## src/rtl/bit_deser_pkg.sv

```systemverilog
// Shared types and constants for the bit_deserializer block.
package bit_deser_pkg;

  localparam int unsigned DATA_W_DEF = 8;
  localparam int unsigned CNT_W_DEF  = 16;

  typedef enum logic [1:0] {
    ST_IDLE   = 2'd0,
    ST_DATA   = 2'd1,
    ST_PARITY = 2'd2,
    ST_STOP   = 2'd3
  } state_t;

  // Bit counter must be able to hold DATA_W itself.
  function automatic int unsigned bit_cnt_w(input int unsigned data_w);
    return $clog2(data_w + 1);
  endfunction

endpackage

```

## src/rtl/bit_deserializer_if.sv

```systemverilog
// Valid/ready word output channel of the bit_deserializer.
interface bit_deserializer_if
  import bit_deser_pkg::*;
#(
  parameter int unsigned DATA_W = DATA_W_DEF
);

  logic [DATA_W-1:0] out_data;
  logic              out_valid;
  logic              out_ready;

  modport master (output out_data, output out_valid, input out_ready);
  modport slave  (input out_data, input out_valid, output out_ready);

endinterface

```

## src/rtl/bit_deser_outbuf.sv

```systemverilog
// One-entry holding register for received words, with sticky overflow.
module bit_deser_outbuf
  import bit_deser_pkg::*;
#(
  parameter int unsigned DATA_W = DATA_W_DEF
) (
  input  logic                clk,
  input  logic                rst,
  input  logic                i_load,
  input  logic [DATA_W-1:0]   i_data,
  input  logic                i_clr_ovf,
  bit_deserializer_if.master  out_if,
  output logic                o_overflow,
  output logic                o_load_ok_c
);

  logic [DATA_W-1:0] r_data;
  logic              r_valid;
  logic              r_ovf;
  logic              w_accept;
  logic              w_drop;

  // A load fits when the slot is empty or is being drained this cycle.
  assign w_accept    = r_valid & out_if.out_ready;
  assign o_load_ok_c = i_load & (~r_valid | out_if.out_ready);
  assign w_drop      = i_load & ~o_load_ok_c;

  always_ff @(posedge clk) begin
    if (rst) begin
      r_data  <= '0;
      r_valid <= 1'b0;
      r_ovf   <= 1'b0;
    end else begin
      if (o_load_ok_c) begin
        r_data  <= i_data;
        r_valid <= 1'b1;
      end else if (w_accept) begin
        r_valid <= 1'b0;
      end
      if (w_drop) begin
        r_ovf <= 1'b1;
      end else if (i_clr_ovf) begin
        r_ovf <= 1'b0;
      end
    end
  end

  assign out_if.out_data  = r_data;
  assign out_if.out_valid = r_valid;
  assign o_overflow       = r_ovf;

endmodule

```

## src/rtl/bit_deserializer.sv

```systemverilog
// UART-style frame deserializer (start 0, DATA_W bits LSB-first, stop 1).
// Optional even-parity bit before the stop bit: define BIT_DESER_PARITY_EN.
module bit_deserializer
  import bit_deser_pkg::*;
#(
  parameter int unsigned DATA_W = DATA_W_DEF,
  parameter int unsigned CNT_W  = CNT_W_DEF
) (
  input  logic               clk,
  input  logic               rst,
  input  logic               bit_en,
  input  logic               serial_in,
  bit_deserializer_if.master out_if,
  output logic               frame_err,
  output logic               parity_err,
  output logic               overflow,
  input  logic               clr_ovf,
  output logic [CNT_W-1:0]   frame_cnt
);

  localparam int unsigned BCNT_W = bit_cnt_w(DATA_W);

  state_t              r_state, w_state_nxt;
  logic [BCNT_W-1:0]   r_bit_cnt, w_bit_cnt_nxt;
  logic [DATA_W-1:0]   r_shift, w_shift_nxt;
  logic                r_frame_err, w_frame_err_nxt;
  logic [CNT_W-1:0]    r_frame_cnt;
  logic                w_load_c;
  logic                w_load_ok_c;
`ifdef BIT_DESER_PARITY_EN
  logic                r_parity_err, w_parity_err_nxt;
  logic                r_par_bad, w_par_bad_nxt;
`endif

  // Frame sequencing; everything holds on cycles without bit_en.
  always_comb begin
    w_state_nxt     = r_state;
    w_bit_cnt_nxt   = r_bit_cnt;
    w_shift_nxt     = r_shift;
    w_frame_err_nxt = 1'b0;
    w_load_c        = 1'b0;
`ifdef BIT_DESER_PARITY_EN
    w_parity_err_nxt = 1'b0;
    w_par_bad_nxt    = r_par_bad;
`endif
    if (bit_en) begin
      case (r_state)
        ST_IDLE: begin
          if (!serial_in) begin
            w_state_nxt   = ST_DATA;
            w_bit_cnt_nxt = '0;
`ifdef BIT_DESER_PARITY_EN
            w_par_bad_nxt = 1'b0;
`endif
          end
        end
        ST_DATA: begin
          w_shift_nxt   = {serial_in, r_shift[DATA_W-1:1]};
          w_bit_cnt_nxt = r_bit_cnt + BCNT_W'(1);
          if (r_bit_cnt == BCNT_W'(DATA_W - 1)) begin
`ifdef BIT_DESER_PARITY_EN
            w_state_nxt = ST_PARITY;
`else
            w_state_nxt = ST_STOP;
`endif
          end
        end
`ifdef BIT_DESER_PARITY_EN
        ST_PARITY: begin
          w_parity_err_nxt = (^r_shift) ^ serial_in;
          w_par_bad_nxt    = (^r_shift) ^ serial_in;
          w_state_nxt      = ST_STOP;
        end
`endif
        ST_STOP: begin
          // A 0 here is a framing error, never a new start bit.
          if (serial_in) begin
`ifdef BIT_DESER_PARITY_EN
            w_load_c = ~r_par_bad;
`else
            w_load_c = 1'b1;
`endif
          end else begin
            w_frame_err_nxt = 1'b1;
          end
          w_state_nxt = ST_IDLE;
        end
        default: w_state_nxt = ST_IDLE;
      endcase
    end
  end

  always_ff @(posedge clk) begin
    if (rst) begin
      r_state     <= ST_IDLE;
      r_bit_cnt   <= '0;
      r_shift     <= '0;
      r_frame_err <= 1'b0;
      r_frame_cnt <= '0;
`ifdef BIT_DESER_PARITY_EN
      r_parity_err <= 1'b0;
      r_par_bad    <= 1'b0;
`endif
    end else begin
      r_state     <= w_state_nxt;
      r_bit_cnt   <= w_bit_cnt_nxt;
      r_shift     <= w_shift_nxt;
      r_frame_err <= w_frame_err_nxt;
      if (w_load_ok_c) begin
        r_frame_cnt <= r_frame_cnt + CNT_W'(1);
      end
`ifdef BIT_DESER_PARITY_EN
      r_parity_err <= w_parity_err_nxt;
      r_par_bad    <= w_par_bad_nxt;
`endif
    end
  end

  bit_deser_outbuf #(
    .DATA_W (DATA_W)
  ) u_outbuf (
    .clk         (clk),
    .rst         (rst),
    .i_load      (w_load_c),
    .i_data      (w_shift_nxt),
    .i_clr_ovf   (clr_ovf),
    .out_if      (out_if),
    .o_overflow  (overflow),
    .o_load_ok_c (w_load_ok_c)
  );

  assign frame_err = r_frame_err;
  assign frame_cnt = r_frame_cnt;
`ifdef BIT_DESER_PARITY_EN
  assign parity_err = r_parity_err;
`else
  assign parity_err = 1'b0;
`endif

endmodule

```

## src/flat_wrapper.sv

```systemverilog
// flat-port wrapper written by rule: the top's interface ports become plain ports
module bit_deserializer_flat import bit_deser_pkg::*;
#(
  parameter int unsigned DATA_W = DATA_W_DEF,
  parameter int unsigned CNT_W  = CNT_W_DEF
)
  (clk, rst, bit_en, serial_in, frame_err, parity_err, overflow, clr_ovf, frame_cnt, out_if_out_data, out_if_out_valid, out_if_out_ready);
  bit_deserializer_if #(.DATA_W(DATA_W)) out_if_i ();
  input  logic clk;
  input  logic rst;
  input  logic bit_en;
  input  logic serial_in;
  output logic frame_err;
  output logic parity_err;
  output logic overflow;
  input  logic clr_ovf;
  output logic [CNT_W-1:0] frame_cnt;
  output wire logic [$bits(out_if_i.out_data)-1:0] out_if_out_data;
  output wire logic [$bits(out_if_i.out_valid)-1:0] out_if_out_valid;
  input wire logic [$bits(out_if_i.out_ready)-1:0] out_if_out_ready;
  assign out_if_out_data = out_if_i.out_data;
  assign out_if_out_valid = out_if_i.out_valid;
  assign out_if_i.out_ready = out_if_out_ready;
  bit_deserializer #(.DATA_W(DATA_W), .CNT_W(CNT_W)) u_core (.clk(clk), .rst(rst), .bit_en(bit_en), .serial_in(serial_in), .out_if(out_if_i), .frame_err(frame_err), .parity_err(parity_err), .overflow(overflow), .clr_ovf(clr_ovf), .frame_cnt(frame_cnt));
endmodule
```

## config.mk

```make
export PLATFORM = ihp-sg13g2
export DESIGN_NAME = bit_deserializer_flat
export DESIGN_NICKNAME = d
export VERILOG_FILES = /design/src/rtl/bit_deser_pkg.sv /design/src/rtl/bit_deserializer_if.sv /design/src/rtl/bit_deser_outbuf.sv /design/src/rtl/bit_deserializer.sv /design/src/flat_wrapper.sv
export SDC_FILE = /design/constraint.sdc
export NUM_CORES = 1
export LEC_CHECK = 0
export ABC_AREA = 1
export BUFFER_PORTS_ARGS = -buffer_cell sg13g2_buf_2
export CAP_MARGIN = 20
export CORE_MARGIN = 20
export CORE_UTILIZATION = 50
export CTS_CLUSTER_DIAMETER = 50
export CTS_CLUSTER_SIZE = 6
export DETAILED_ROUTE_END_ITERATION = 12
export HOLD_SLACK_MARGIN = 0.05
export PLACE_DENSITY = 0.74
export SYNTH_ARGS = -nofsm -noshare
export SYNTH_HDL_FRONTEND = slang
export SYNTH_SLANG_ARGS = --single-unit
```

## constraint.sdc

```tcl
create_clock -name clk -period 1.6 [get_ports clk]
set_input_delay 0 -clock clk [delete_from_list [all_inputs] [get_ports clk]]
set_output_delay 0 -clock clk [all_outputs]
set_load 0.02 [all_outputs]
```

## ihp-sg13g2_excerpts/config.mk

```make
# From ihp-sg13g2/config.mk (excerpt)
# The design's config.mk overrides what is set with ?=.
export DONT_USE_CELLS += \
sg13g2_lgcp_1 \
sg13g2_sighold \
sg13g2_slgcp_1 \
sg13g2_dfrbp_2
export CORE_MARGIN ?= 17.5
export PLACE_DENSITY ?= 0.65
export MIN_ROUTING_LAYER    ?= Metal2
export MAX_ROUTING_LAYER    ?= Metal5
```

## ihp-sg13g2_excerpts/tech.lef

```lef
# From ihp-sg13g2/lef/sg13g2_tech.lef (excerpt)
LAYER Metal1
  TYPE ROUTING ;
  DIRECTION HORIZONTAL ;
  PITCH 0.42 ;
  WIDTH 0.16 ;
END Metal1
LAYER Metal2
  TYPE ROUTING ;
  DIRECTION VERTICAL ;
  PITCH 0.48 ;
  WIDTH 0.20 ;
END Metal2
LAYER Metal3
  TYPE ROUTING ;
  DIRECTION HORIZONTAL ;
  PITCH 0.42 ;
  WIDTH 0.20 ;
END Metal3
LAYER Metal4
  TYPE ROUTING ;
  DIRECTION VERTICAL ;
  PITCH 0.48 ;
  WIDTH 0.20 ;
END Metal4
LAYER Metal5
  TYPE ROUTING ;
  DIRECTION HORIZONTAL ;
  PITCH 0.42 ;
  WIDTH 0.20 ;
END Metal5
# From ihp-sg13g2/lef/sg13g2_stdcell.lef (excerpt)
SITE CoreSite
  CLASS CORE ;
  SIZE 0.48 BY 3.78 ;
END CoreSite
```

## ihp-sg13g2_excerpts/setRC.tcl

```tcl
# From ihp-sg13g2/setRC.tcl (excerpt)
# Resistance in kohm and capacitance in pF, per um of wire. Final timing uses extracted values instead.
set_layer_rc -layer Metal2 -resistance 2.53519E-03 -capacitance 1.69121E-04
set_layer_rc -layer Metal3 -resistance 1.54329E-03 -capacitance 1.82832E-04
set_layer_rc -layer Metal4 -resistance 6.31424E-04 -capacitance 1.66454E-04
set_layer_rc -layer Metal5 -resistance 6.84051E-04 -capacitance 8.57431E-05
set_wire_rc -signal -resistance 2.07259E-03 -capacitance 1.73072E-04
set_wire_rc -clock -resistance 2.48603E-03 -capacitance 1.44812E-04
```

## ihp-sg13g2_excerpts/cells.lib

```liberty
/* An excerpt, not the whole library; the values are those that the flow read. Cells: for some kinds
   of gate, the type with the most instances after synthesis (run 1). Some cells of the worst setup
   path after layout (run 1) are included. Delay tables are given for some arcs of that path, cut to
   the rows and columns near its slews and loads. The other tables are samples, cut to their first
   index points. Everything else is left out. */
/* ihp-sg13g2/lib/sg13g2_stdcell_typ_1p20V_25C.lib */
library (sg13g2_stdcell_typ_1p20V_25C) {
  delay_model : table_lookup;
  capacitive_load_unit (1,pf);
  leakage_power_unit : "1pW";
  time_unit : "1ns";
  voltage_unit : "1V";
  nom_temperature : 25;
  nom_voltage : 1.2;
  operating_conditions (sg13g2_stdcell_typ_1p20V_25C) {
    process : 1;
    temperature : 25;
    voltage : 1.2;
  }
  power_lut_template (POWER_7x7ds1) {
    variable_1 : input_transition_time;
    variable_2 : total_output_net_capacitance;
  }
  lu_table_template (TIMING_DELAY_7x7ds1) {
    variable_1 : input_net_transition;
    variable_2 : total_output_net_capacitance;
  }
  power_lut_template (passive_POWER_7x1ds1) {
    variable_1 : input_transition_time;
  }
  cell (sg13g2_and2_1) {
    area : 9.072;
    pin (X) {
      direction : "output";
      function : "(A*B)";
      timing () {
        related_pin : "A";
        timing_sense : positive_unate;
        timing_type : combinational;
        cell_rise (TIMING_DELAY_7x7ds1) {
          index_1 ("0.0966, 0.174, 0.3294");
          index_2 ("0.001, 0.0234");
          values ( \
            "0.0984872, 0.168245", \
            "0.119611, 0.190195", \
            "0.149466, 0.222967" \
          );
        }
      }
    }
    pin (A) {
      direction : "input";
      capacitance : 0.00254256;
      rise_capacitance : 0.00254437;
      fall_capacitance : 0.00254074;
    }
    pin (B) {
      direction : "input";
      capacitance : 0.00253612;
      rise_capacitance : 0.0025895;
      fall_capacitance : 0.00248274;
    }
  }
  cell (sg13g2_dfrbpq_1) {
    area : 48.9888;
    cell_leakage_power : 510.516;
    pin (Q) {
      direction : "output";
      function : "IQ";
      timing () {
        related_pin : "CLK";
        timing_sense : non_unate;
        timing_type : rising_edge;
        cell_rise (TIMING_DELAY_7x7ds1) {
          index_1 ("0.0186, 0.0966");
          index_2 ("0.0234, 0.039");
          values ( \
            "0.221556, 0.264872", \
            "0.259702, 0.303134" \
          );
        }
      }
    }
    pin (CLK) {
      direction : "input";
      capacitance : 0.00276968;
      rise_capacitance : 0.00296935;
      fall_capacitance : 0.00253673;
      internal_power () {
        rise_power (passive_POWER_7x1ds1) {
          index_1 ("0.0186, 0.0966");
          values ( \
            "0.0110468, 0.0106605" \
          );
        }
      }
    }
    pin (D) {
      direction : "input";
      capacitance : 0.00141962;
      rise_capacitance : 0.00140953;
      fall_capacitance : 0.00142972;
    }
    pin (RESET_B) {
      direction : "input";
      capacitance : 0.00508666;
      rise_capacitance : 0.00509659;
      fall_capacitance : 0.00507838;
    }
    ff (IQ,IQN) {
      clear : "RESET_B'";
      clocked_on : "CLK";
      next_state : "D";
    }
  }
  cell (sg13g2_inv_1) {
    area : 5.4432;
    cell_leakage_power : 63.0032;
    pin (Y) {
      direction : "output";
      function : "!(A)";
    }
    pin (A) {
      direction : "input";
      capacitance : 0.00286745;
      rise_capacitance : 0.0029192;
      fall_capacitance : 0.00281571;
    }
  }
  cell (sg13g2_nand4_1) {
    area : 10.8864;
    pin (Y) {
      direction : "output";
      function : "!(A*B*C*D)";
      timing () {
        related_pin : "A";
        timing_sense : negative_unate;
        timing_type : combinational;
        cell_fall (TIMING_DELAY_7x7ds1) {
          index_1 ("0.0186, 0.0966, 0.174");
          index_2 ("0.001, 0.0234, 0.039");
          values ( \
            "0.0571422, 0.23621, 0.358715", \
            "0.0832838, 0.269501, 0.392465", \
            "0.101703, 0.302745, 0.426483" \
          );
        }
      }
    }
    pin (A) {
      direction : "input";
      capacitance : 0.00287103;
      rise_capacitance : 0.00290247;
      fall_capacitance : 0.00283958;
    }
    pin (B) {
      direction : "input";
      capacitance : 0.00301034;
      rise_capacitance : 0.00310698;
      fall_capacitance : 0.00291369;
    }
    pin (C) {
      direction : "input";
      capacitance : 0.00302907;
      rise_capacitance : 0.00313842;
      fall_capacitance : 0.00291972;
    }
    pin (D) {
      direction : "input";
      capacitance : 0.00299934;
      rise_capacitance : 0.00312127;
      fall_capacitance : 0.00287742;
    }
  }
  cell (sg13g2_nor2_1) {
    area : 7.2576;
    cell_leakage_power : 82.9235;
    pin (Y) {
      direction : "output";
      function : "!(A+B)";
      internal_power () {
        related_pin : "B";
        rise_power (POWER_7x7ds1) {
          index_1 ("0.0186, 0.0966");
          index_2 ("0.001, 0.0234");
          values ( \
            "0.00214703, 0.00254861", \
            "0.00206685, 0.00230515" \
          );
        }
      }
    }
    pin (A) {
      direction : "input";
      capacitance : 0.00304068;
      rise_capacitance : 0.00301218;
      fall_capacitance : 0.00306918;
    }
    pin (B) {
      direction : "input";
      capacitance : 0.00291906;
      rise_capacitance : 0.00299277;
      fall_capacitance : 0.00284534;
    }
  }
  cell (sg13g2_nor3_2) {
    area : 16.3296;
    pin (Y) {
      direction : "output";
      function : "!(A+B+C)";
      timing () {
        related_pin : "B";
        timing_sense : negative_unate;
        timing_type : combinational;
        cell_rise (TIMING_DELAY_7x7ds1) {
          index_1 ("0.0966, 0.174");
          index_2 ("0.001, 0.0468, 0.078");
          values ( \
            "0.0892436, 0.298488, 0.43628", \
            "0.103805, 0.324675, 0.46273" \
          );
        }
      }
      timing () {
        related_pin : "C";
        timing_sense : negative_unate;
        timing_type : combinational;
        cell_rise (TIMING_DELAY_7x7ds1) {
          index_1 ("0.0186, 0.0966, 0.174");
          index_2 ("0.001, 0.0468");
          values ( \
            "0.0462979, 0.253526", \
            "0.0695274, 0.282839", \
            "0.0837911, 0.313448" \
          );
        }
      }
    }
    pin (A) {
      direction : "input";
      capacitance : 0.00575969;
      rise_capacitance : 0.00569391;
      fall_capacitance : 0.00582547;
    }
    pin (B) {
      direction : "input";
      capacitance : 0.0057518;
      rise_capacitance : 0.00575015;
      fall_capacitance : 0.00575344;
    }
    pin (C) {
      direction : "input";
      capacitance : 0.00557185;
      rise_capacitance : 0.00574315;
      fall_capacitance : 0.00540054;
    }
  }
}
```

==> Use of the excerpt's cells after synthesis (run 1) <==
{ "synth_cells_by_type": {"columns": ["lib_cell", "count", "area_um2"], "rows": [
  ["nor2_1", 52, 377.4],
  ["dfrbpq_1", 41, 2008.5],
  ["inv_1", 23, 125.2],
  ["nor3_2", 3, 49.0],
  ["nand4_1", 1, 10.9],
  ["and2_1", 1, 9.1],
  ["other types (16)", 85, 747.5],
  ["total", 206, 3327.6]
]} }

==> Cell delays on the worst setup path of the routed design (run 1) <==
Extracted parasitics: loads include the wires, and delays are computed at the effective capacitance, not at the whole load.
{ "layout_launch": {"path_kind": "reg-to-reg", "launch_clock_arrival_ns": 0.2203} }
{ "layout_path_arcs": {"columns": ["lib_cell", "arc", "edges", "input_wire_delay_ns", "input_slew_ns", "load_pF", "cell_delay_ns", "t_out_ns"], "rows": [
  ["dfrbpq_1", "CLK -> Q", "rise -> rise", 0.0000, 0.0429, 0.0318, 0.2567, 0.4770],
  ["nand3_1", "C -> Y", "rise -> fall", 0.0003, 0.1345, 0.0105, 0.1527, 0.6300],
  ["nor3_2", "C -> Y", "fall -> rise", 0.0001, 0.1124, 0.0066, 0.0991, 0.7292],
  ["nand4_1", "A -> Y", "rise -> fall", 0.0001, 0.0898, 0.0098, 0.1538, 0.8832],
  ["nor3_2", "B -> Y", "fall -> rise", 0.0001, 0.1441, 0.0071, 0.1268, 1.0100],
  ["nand3_1", "C -> Y", "rise -> fall", 0.0000, 0.0911, 0.0092, 0.1322, 1.1422],
  ["nor3_2", "B -> Y", "fall -> rise", 0.0001, 0.1008, 0.0222, 0.1871, 1.3294],
  ["and2_1", "A -> X", "rise -> rise", 0.0002, 0.1717, 0.0093, 0.1452, 1.4748],
  ["nor2_1", "B -> Y", "rise -> fall", 0.0001, 0.0533, 0.0085, 0.0523, 1.5272],
  ["nor2_2", "B -> Y", "fall -> rise", 0.0001, 0.0451, 0.0025, 0.0430, 1.5703]
]} }
{ "layout_path_end": {"t_arrival_ns": 1.5704, "required_time_ns": 1.7066, "path_slack_ns": 0.1362} }

==> run_results.csv, run 1 <==
group,metric,value,unit
grt,antenna_found_initial,0,
timing,slew_violations,0,
logic_synthesis,synth_compound_area_share,7.41,%
drt,vias_per_cell,4.77,
cts,post_cts_resized,0,
logic_synthesis,synthTopCellsByArea,"dfrbpq_1 (60%), nor2_1 (11%), a21oi_1 (5.7%)",
logic_synthesis,synth.most_common_cell,"nor2_1",
grt,grt_usage,5.23,%
timing,fin_crit_sh,91.5,%
finish,multi_input_area,1120,µm²
timing,drv_fanout,0,
logic_synthesis,yosys.area_share.xor_xnor,0,%
drt,wire_per_inst,16.9,µm
timing,rsz0062_at_grt,"false",
logic_synthesis,synthFlopType,"dfrbpq_1",
die,core,6130,µm²
timing,max_slew_margin,93.1,%
cts,clk_pin_slew,40,ps
timing,finalClockSkew,2.88,ps
logic_synthesis,synth_warnings,1,
timing,setup_viol,0,
grt,grt_pass1_wl,8450,µm
setup_path,cp.required,1710,ps
setup_path,path_class,"flop to flop",
logic_synthesis,synthMuxAreaShare,0,%
die,io_pins,34,
cts,numCtsBuffers,9,
setup_path,arrival,1570,ps
drt,drt_first_pass_iters,4,
drt,drc,0,
logic_synthesis,postSynthCellCount,206,
timing,finalSetupTns,0,ps
die,fp.dieW,122,µm
die,tapCellCount,0,
timing,max_freq,0.683,GHz
logic_synthesis,synth-simple-area-share,26.3,%
drt,drt_iter0_markers,53,
setup_path,endpoint_kind,"flop",
drt,vias,1461,
logic_synthesis,ys_ff_latch,41,
setup_path,cp-start-kind,"flop",
finish,layout.nets,307,
hold_path,hp-class,"input port to flop",
place,io_buffers,32,
finish,antenna_cells_inserted,0,
logic_synthesis,yosys.area.top_type_share,60.4,%
logic_synthesis,ys_seq_area_share,60.4,%
logic_synthesis,synthDistinctLibCells,22,
finish,regArea,2010,µm²
place,dpl.hpwl,4060,µm
cts,cts_sinks,41,
timing,hold_violations,0,
timing,worst_slack,136,ps
logic_synthesis,netlist_area,3330,µm²
grt,grt_max_degree,9,
logic_synthesis,syn_avg_cell_area,16.2,µm²
logic_synthesis,synth_comb_area_leader,"simple AND/OR/NAND/NOR gates",
logic_synthesis,post-synth-top-area-cell,"dfrbpq_1",
die,fp-row-count,20,
cts,cts_buffer_depth,2,
timing,min_period,1460,ps
logic_synthesis,yosys-top-cells-count,"nor2_1 (52), dfrbpq_1 (41), inv_1 (23)",
pwr,power_per_cell_area,452,nW/µm²
cts,clock_latency,220,ps
finish,layout-drive-gt1-share,15.0,%
finish,syn_to_final_growth,26.8,%
cts,cts_root_buf,"buf_4",
timing,tightest_slew,173,ps
place,place_ws,37.0,ps
cts,cts_tree,"built",
die,die_area,14800,µm²
drt,antenna_left,0,
cts,cts.htree.levels,3,
drt,wirelength,5180,µm
run,drv_cap,0,
pwr,p_leak,135,nW
setup_path,cp_max_fo,7,
die,die_h,122,µm
finish,fillers,318,
grt,grt_pass1_vias,1482,
grt,globalRouteOverflowTotal,0,
die,start_util,54.3,%
status,status,"finished, final reports clean",
place,place_congestion,0.475,
pwr,irDropWorstVdd,3450,µV
power breakdown:
group | internal, W | switching, W | total, W
clock | 0.000220 | 0.000233 | 0.000452
combinational | 0.0000189 | 0.0000379 | 0.0000568
sequential | 0.00139 | 0.00000426 | 0.00140
layout make-up:
class	count	area share, %
clock buffer	9	3.10
clock inverter	7	0.903
inverter	23	2.97
multi-input combinational	132	26.6
sequential	41	47.6
tie	42	7.23
timing repair buffer	52	11.6
repair_timing:
action,4_1_cts,5_1_grt
setup buffers,0,4
endpoints found under the setup margin,0,3
hold endpoints to repair,8,0
hold buffers,6,0
metal layers:
layer / wire [µm] / GRT usage, % / share of wire [%]
Metal4: 51 / 0 / 0.98
Metal2: 2800 / 13.0 / 54
Metal5: 0 / 0 / 0
Metal3: 2330 / 8.49 / 45
cell usage in the layout, fill, tap and decap left out:
cell type      instances
nor2_2                 1
nand3_1                5
a21oi_1               21
nor3_1                17
nor3_2                 3
a22oi_1                1
dlygate4sd3_1          6
nand4_1                1
nor2b_1                5
buf_4                  9
o21ai_1                5
nor2_1                52
buf_2                 32
nor4_1                 1
nand2b_1               2
nand2_1               13
nand2_2                1
dfrbpq_1              41
tielo                  1
and2_1                 1
tiehi                 41
nand3b_1               1
buf_1                 14
and3_1                 2
inv_1                 30
metrics by stage:
stage	utilization [%]	cell area (µm²)	total power, W	hold WS, ps	cells
3_5_place_dp	64.0	3920	0.00146	154	280
3_3_place_gp	64.0	3920	0.00146	157	280
5_1_grt	68.8	4220	0.00197	289	306
6_report	68.8	4220	0.00191	296	306
2_1_floorplan	-	3620	0.00145	58.7	246
4_1_cts	68.3	4190	0.00192	297	302
critical path: stages (launching register included):
cell and delay (ps):
dfrbpq_1 260, nand3_1 150, nor3_2 100, nand4_1 150
nor3_2 130, nand3_1 130, nor3_2 190, and2_1 150
nor2_1 50, nor2_2 40
flip-flops by register name, indices dropped and copies added, names as in the netlist:
signal and cells:
u_core.r_bit_cnt 4, u_core.u_outbuf.out_if.out_data 8, u_core.r_state 2, u_core.u_outbuf.o_overflow 1, u_core.u_outbuf.out_if.out_valid 1, u_core.frame_cnt 16
u_core.frame_err 1, u_core.r_shift 8
kinds of logic after synthesis:
| logic type | after synthesis |
|---|---|
| flops | 41 |
| simple gates | 105 |
| other cells | 2 |
| compound gates | 27 |
| buf+inv | 31 |
path summary, 6_finish.rpt:
path | start | endpoint | slack, ps | depth (start not counted)
min | rst | u_core.r_bit_cnt[1] | 300 | 3
max reg2reg | u_core.r_state[0] | u_core.frame_cnt[14] | 140 | 9
max | u_core.r_state[0] | u_core.frame_cnt[14] | 140 | 9
min reg2reg | u_core.u_outbuf.out_if.out_data[3] | u_core.u_outbuf.out_if.out_data[3] | 310 | 2
Power figures use the tool's default switching activity.
==> run 2, diff against run 1 <==
Settings changed: ABC_AREA 1 to 0, CAP_MARGIN 20 to unset, CTS_BUF_LIST set to sg13g2_buf_16.
==> run 2 against run 1 <==
  * Die area rose by 4.6%
  * Register-to-register slack improved by 180 ps
  * Clock-buffer cell count did not move
  * Highest routed layer unchanged
  * Critical path depth fell by 2
  * Wire length rose by 8.1%
  * Sequential power barely moved
  * Critical path type is now input port to flop
  * Total power rose by 37%
  * Cell area rose by 8.9%
  * Setup slack improved by 130 ps
  * Clock skew fell by 0.66 ps
  * Area after synthesis rose by 6.9%
==> run_results.csv, run 2 <==
group,metric,value,unit
cts,cts.htree.levels,3,
drt,vias_per_cell,5.23,
cts,cts_root_buf,"buf_16",
logic_synthesis,netlist_area,3560,µm²
timing,fin_crit_sh,83.1,%
grt,globalRouteOverflowTotal,0,
timing,finalSetupTns,0,ps
place,dp.cells,273,
logic_synthesis,synthDistinctLibCells,28,
finish,instances_no_fill,290,
grt,grt_usage,5.31,%
drt,wire_per_inst,19.3,µm
place,place_congestion,0.484,
pwr,p_leak,157,nW
logic_synthesis,post-synth-top-area-cell,"dfrbpq_1",
logic_synthesis,synthFlopType,"dfrbpq_1",
setup_path,cp_max_fo,8,
pwr,irDropWorstVdd,6860,µV
finish,syn_to_final_growth,29.2,%
setup_path,cp.required,1620,ps
place,dpl.hpwl,4070,µm
timing,max_slew_margin,90.6,%
place,dpl_cell_area,4130,µm²
logic_synthesis,postSynthCellCount,200,
logic_synthesis,yosys-top-cells-count,"dfrbpq_1 (41), nor2_1 (30), nor2b_1 (14)",
logic_synthesis,ys_ff_latch,41,
timing,hold_ws,56.9,ps
setup_path,endpoint_kind,"flop",
logic_synthesis,synth.most_common_cell,"dfrbpq_1",
grt,grt_pass1_wl,9090,µm
timing,rsz0062_at_grt,"false",
drt,antenna_left,0,
die,tapCellCount,0,
setup_path,cp-start-kind,"input port",
finish,largest_reg_flops,16,
grt,grt_max_degree,9,
setup_path,path_class,"input port to flop",
timing,hold_violations,0,
logic_synthesis,syn_avg_cell_area,17.8,µm²
die,start_util,53.3,%
drt,drc,0,
timing,slew_violations,0,
pwr,power_per_cell_area,568,nW/µm²
logic_synthesis,ys_seq_area_share,56.5,%
status,status,"finished, final reports clean",
drt,wirelength,5600,µm
finish,antenna_cells_inserted,0,
timing,tightest_slew,235,ps
die,fp.dieW,124,µm
grt,antenna_found_initial,0,
die,fp-row-count,21,
cts,cts_sinks,41,
cts,post_cts_resized,0,
drt,drt_first_pass_iters,4,
cts,cts_buffer_depth,2,
logic_synthesis,synthTopCellsByArea,"dfrbpq_1 (56%), nor2_1 (6.1%), mux2_1 (5.6%)",
run,drv_cap,0,
timing,min_period,1330,ps
setup_path,arrival,1350,ps
logic_synthesis,yosys.area.top_type_share,56.5,%
place,io_buffers,32,
finish,fin_area,4590,µm²
cts,cts_tree,"built",
timing,setup_viol,0,
finish,fillers,319,
cts,clock_latency,160,ps
grt,grt_pass1_vias,1482,
finish,mostFrequentLayoutCells,"dfrbpq_1 (41), tiehi (41), buf_2 (33), nor2_1 (30), nor2b_1 (14)",
logic_synthesis,synth_warnings,1,
timing,max_freq,0.752,GHz
drt,vias,1518,
cts,numCtsBuffers,9,
timing,finalClockSkew,2.22,ps
finish,layout-drive-gt1-share,14.5,%
die,io_pins,34,
die,core,6670,µm²
cts,clk_pin_slew,20,ps
finish,layout.nets,291,
hold_path,hp-class,"input port to flop",
die,die_h,124,µm
die,die_area,15500,µm²
drt,drt_iter0_markers,78,
timing,drv_fanout,0,
-- run 2: cell count changes after synthesis, moves of 3 or more --
| cell | previous run | this run |
|---|---|---|
| nor3_1 | 17 | 13 |
| nand2b_1 | 2 | 6 |
| mux2_1 | 0 | 11 |
| nor3_2 | 3 | 0 |
| o21ai_1 | 5 | 10 |
| nand2_1 | 13 | 8 |
| or3_1 | 0 | 8 |
| a21oi_1 | 21 | 13 |
| xnor2_1 | 0 | 5 |
| nor2_1 | 52 | 30 |
| inv_1 | 23 | 6 |
| nor2b_1 | 5 | 14 |
-- run 2: layer usage --
metal   part of all wire (%)  global-route usage, %  wire [µm]
Metal5                     0                      0          0
Metal2                    57                   14.2       3190
Metal4                   1.1                      0         64
Metal3                    42                   7.84       2340
-- run 2: per-stage QoR --
step,power (W),utilization (%),setup slack [ps]
floorplan,0.00144,-,412
finish,0.00261,68.9,270
CTS,0.00263,68.9,280
detailed placement,0.00146,62.0,363
global route,0.00267,68.9,161
global placement,0.00146,62.0,388
-- run 2: kinds of logic (layout without fill, tap and decap cells) --
family                    count (synthesis)  after routing  synth area share, %
xor gates and xnor gates                  6              6                 2.45
DFF                                      41             41                 56.5
AOI/OAI and AO/OA                        25             25                 6.58
muxes                                    11             11                 5.61
buffers and inverters                    15             65                 3.16
and+or+nand+nor                         100            100                 25.3
other                                     2             42                0.408
-- run 2: worst paths after layout --
path | from | cells after the start | to | slack (ps)
worst max-delay path | serial_in | 7 | u_core.frame_cnt[6] | 270
worst min-delay path | bit_en | 2 | u_core.r_state[0] | 60
worst max register to register | u_core.r_state[0] | 5 | u_core.frame_cnt[6] | 320
worst min register to register | u_core.u_outbuf.out_if.out_data[4] | 2 | u_core.u_outbuf.out_if.out_data[4] | 310
-- run 2: timing repair --
item,CTS,global route
endpoints found under the hold margin,1,0
hold buffers,1,0
setup buffers,0,0
-- run 2: power by group --
group / internal (W) / switching, W
Combinational: 0.0000175 / 0.0000328
Sequential: 0.00139 / 0.00000309
Clock: 0.000829 / 0.000334
-- run 2: critical path, stage by stage --
cell,delay (ps)
dlygate4sd3_1,340
buf_2,100
nand4_1,150
or4_1,330
buf_1,160
or3_1,160
a21oi_1,100
-- run 2: layout make-up --
cell class	instances	area [µm²]	area share (%)
Clock buffer	9	408	8.89
Timing Repair Buffer	43	381	8.29
Tie cell	42	305	6.64
Sequential cell	41	2010	43.7
Multi-Input combinational cell	142	1420	30.9
Inverter	6	32.7	0.711
Clock inverter	7	38.1	0.829
==> run 3, diff against run 2 <==
Settings changed: ABC_AREA 0 to 1.
Clock period 1.6 ns to 1.25 ns, I/O delays scaled along.
==> run 3 against run 2 <==
  * The flow now finishes with violations (negative setup slack)
  * Clock power rose by 28%
  * Cell count increased by 11%
  * Utilization grew 6.4 points
  * Total power up 28%
  * Critical path depth up 2
  * Critical path type is now flop to flop
  * Critical endpoint is now u_core.frame_cnt[14]
==> run_results.csv, run 3 (synthesized netlist as in run 1, its figures left out) <==
group,metric,value,unit
die,tapCellCount,0,
setup_path,endpoint_kind,"flop",
finish,antenna_cells_inserted,0,
cts,cts_sinks,41,
drt,vias_per_cell,4.76,
timing,fin_crit_sh,106,%
timing,max_freq,0.753,GHz
die,fp-row-count,20,
timing,max_slew_margin,92.8,%
pwr,power_per_cell_area,726,nW/µm²
grt,grt_max_degree,9,
timing,finalClockSkew,3.44,ps
die,die_area,14800,µm²
finish,layout-drive-gt1-share,18.1,%
cts,clock_latency,160,ps
finish,largest_reg_flops,16,
timing,hold_ws,73.4,ps
timing,slew_violations,0,
finish,mostFrequentLayoutCells,"nor2_1 (49), tiehi (41), dfrbpq_1 (39), buf_2 (32), buf_1 (31)",
setup_path,cp.required,1290,ps
timing,tightest_slew,181,ps
status,status,"finished, violations left",
drt,drc,0,
place,dp.cells,297,
drt,vias,1527,
cts,clk_pin_slew,20,ps
finish,fillers,290,
drt,antenna_left,0,
setup_path,arrival,1370,ps
finish,layout.nets,322,
grt,antenna_found_initial,0,
die,io_pins,34,
die,start_util,54.3,%
timing,worst_slack,-78.1,ps
setup_path,cp-start-kind,"flop",
finish,syn_to_final_growth,38.8,%
pwr,p_leak,121,nW
run,drv_cap,0,
finish,layout_commonest_cell,"nor2_1",
cts,cts_tree,"built",
timing,rsz0062_at_grt,"true",
drt,drt_first_pass_iters,4,
hold_path,hp-class,"input port to flop",
cts,numCtsBuffers,9,
place,place_congestion,0.507,
finish,finish.utilization,75.3,%
timing,drv_fanout,0,
grt,grt_pass1_vias,1568,
drt,drt_iter0_markers,86,
drt,wirelength,5530,µm
setup_path,path_class,"flop to flop",
timing,hold_violations,0,
place,dpl.hpwl,4180,µm
pwr,irDropWorstVdd,3610,µV
timing,min_period,1330,ps
die,core,6130,µm²
cts,cts_root_buf,"buf_16",
timing,setup_viol,3,
grt,grt_usage,5.64,%
status,violations,"negative setup slack",
grt,globalRouteOverflowTotal,0,
cts,cts_buffer_depth,2,
cts,cts.htree.levels,3,
drt,wire_per_inst,17.2,µm
grt,grt_pass1_wl,8990,µm
place,io_buffers,32,
finish,instances_no_fill,321,
die,die_h,122,µm
setup_path,cp_max_fo,5,
place,place_ws,-96.0,ps
die,fp.dieW,122,µm
## run 3: cell types whose count changed in the layout (fill, tap and decap cells not counted), moves of 5 or more
cell / delta
a21oi_1: +8
buf_1: +22
inv_1: +16
mux2_1: -11
nor2_1: +19
nor2b_1: -11
o21ai_1: -5
or3_1: -8
xnor2_1: -5
## run 3: routing by layer
layer / routed length, µm / share of wire, % / vias up / track usage [%]
Metal1: - / - / 873 / -
Metal3: 2520 / 46 / 16 / 9.61
Metal4: 46 / 0.83 / 0 / 0
Metal2: 2960 / 54 / 638 / 13.4
Metal5: 0 / 0 / - / 0
## run 3: report_power, final
group / internal [W] / total, W / switching, W
logic: 0.0000206 / 0.0000707 / 0.0000501
clock network: 0.00106 / 0.00148 / 0.000422
registers: 0.00179 / 0.00180 / 0.00000355
total: 0.00288 / 0.00335 / 0.000476
## run 3: cell type report
class / instances / area (µm²) / area share [%]
clock buffer: 9 / 408 / 8.84
clock inverter: 7 / 38.1 / 0.825
inverter: 23 / 127 / 2.75
multi-input combinational: 132 / 1150 / 24.9
sequential: 41 / 2010 / 43.6
tie: 42 / 305 / 6.60
timing repair buffer: 67 / 577 / 12.5
## run 3: repair_timing
action,in CTS,in global routing
setup endpoints to repair,3,18
endpoints found under the hold margin,2,0
pin swaps,1,3
gates resized for setup,6,4
setup buffers,5,4
hold buffers,2,0
## run 3: worst paths after layout
kind | from | to | slack, ps | cells past startpoint
worst max-delay path | u_core.r_state[1] | u_core.frame_cnt[14] | -80 | 9
worst min register to register | u_core.u_outbuf.o_overflow | u_core.u_outbuf.o_overflow | 300 | 2
worst min-delay path | bit_en | u_core.r_state[0] | 70 | 4
worst max register to register | u_core.r_state[1] | u_core.frame_cnt[14] | -80 | 9
## run 3: stage by stage
step | area, µm² | setup TNS, ps | total power [W]
finish | 4620 | -199 | 0.00335
CTS | 4600 | -239 | 0.00338
floorplan | 3630 | -304 | 0.00186
detailed placement | 4060 | -252 | 0.00187
global placement | 4060 | -19.7 | 0.00187
global route | 4620 | -731 | 0.00345
## run 3: critical path, cell delays in order (launching register included)
cell and delay [ps]:
dfrbpq_2 180, nand3_1 110, nor3_2 110, nand4_1 170
nor3_2 110, nand3_1 120, nor3_2 180, and2_1 160
nor2_2 40, nor2_2 40
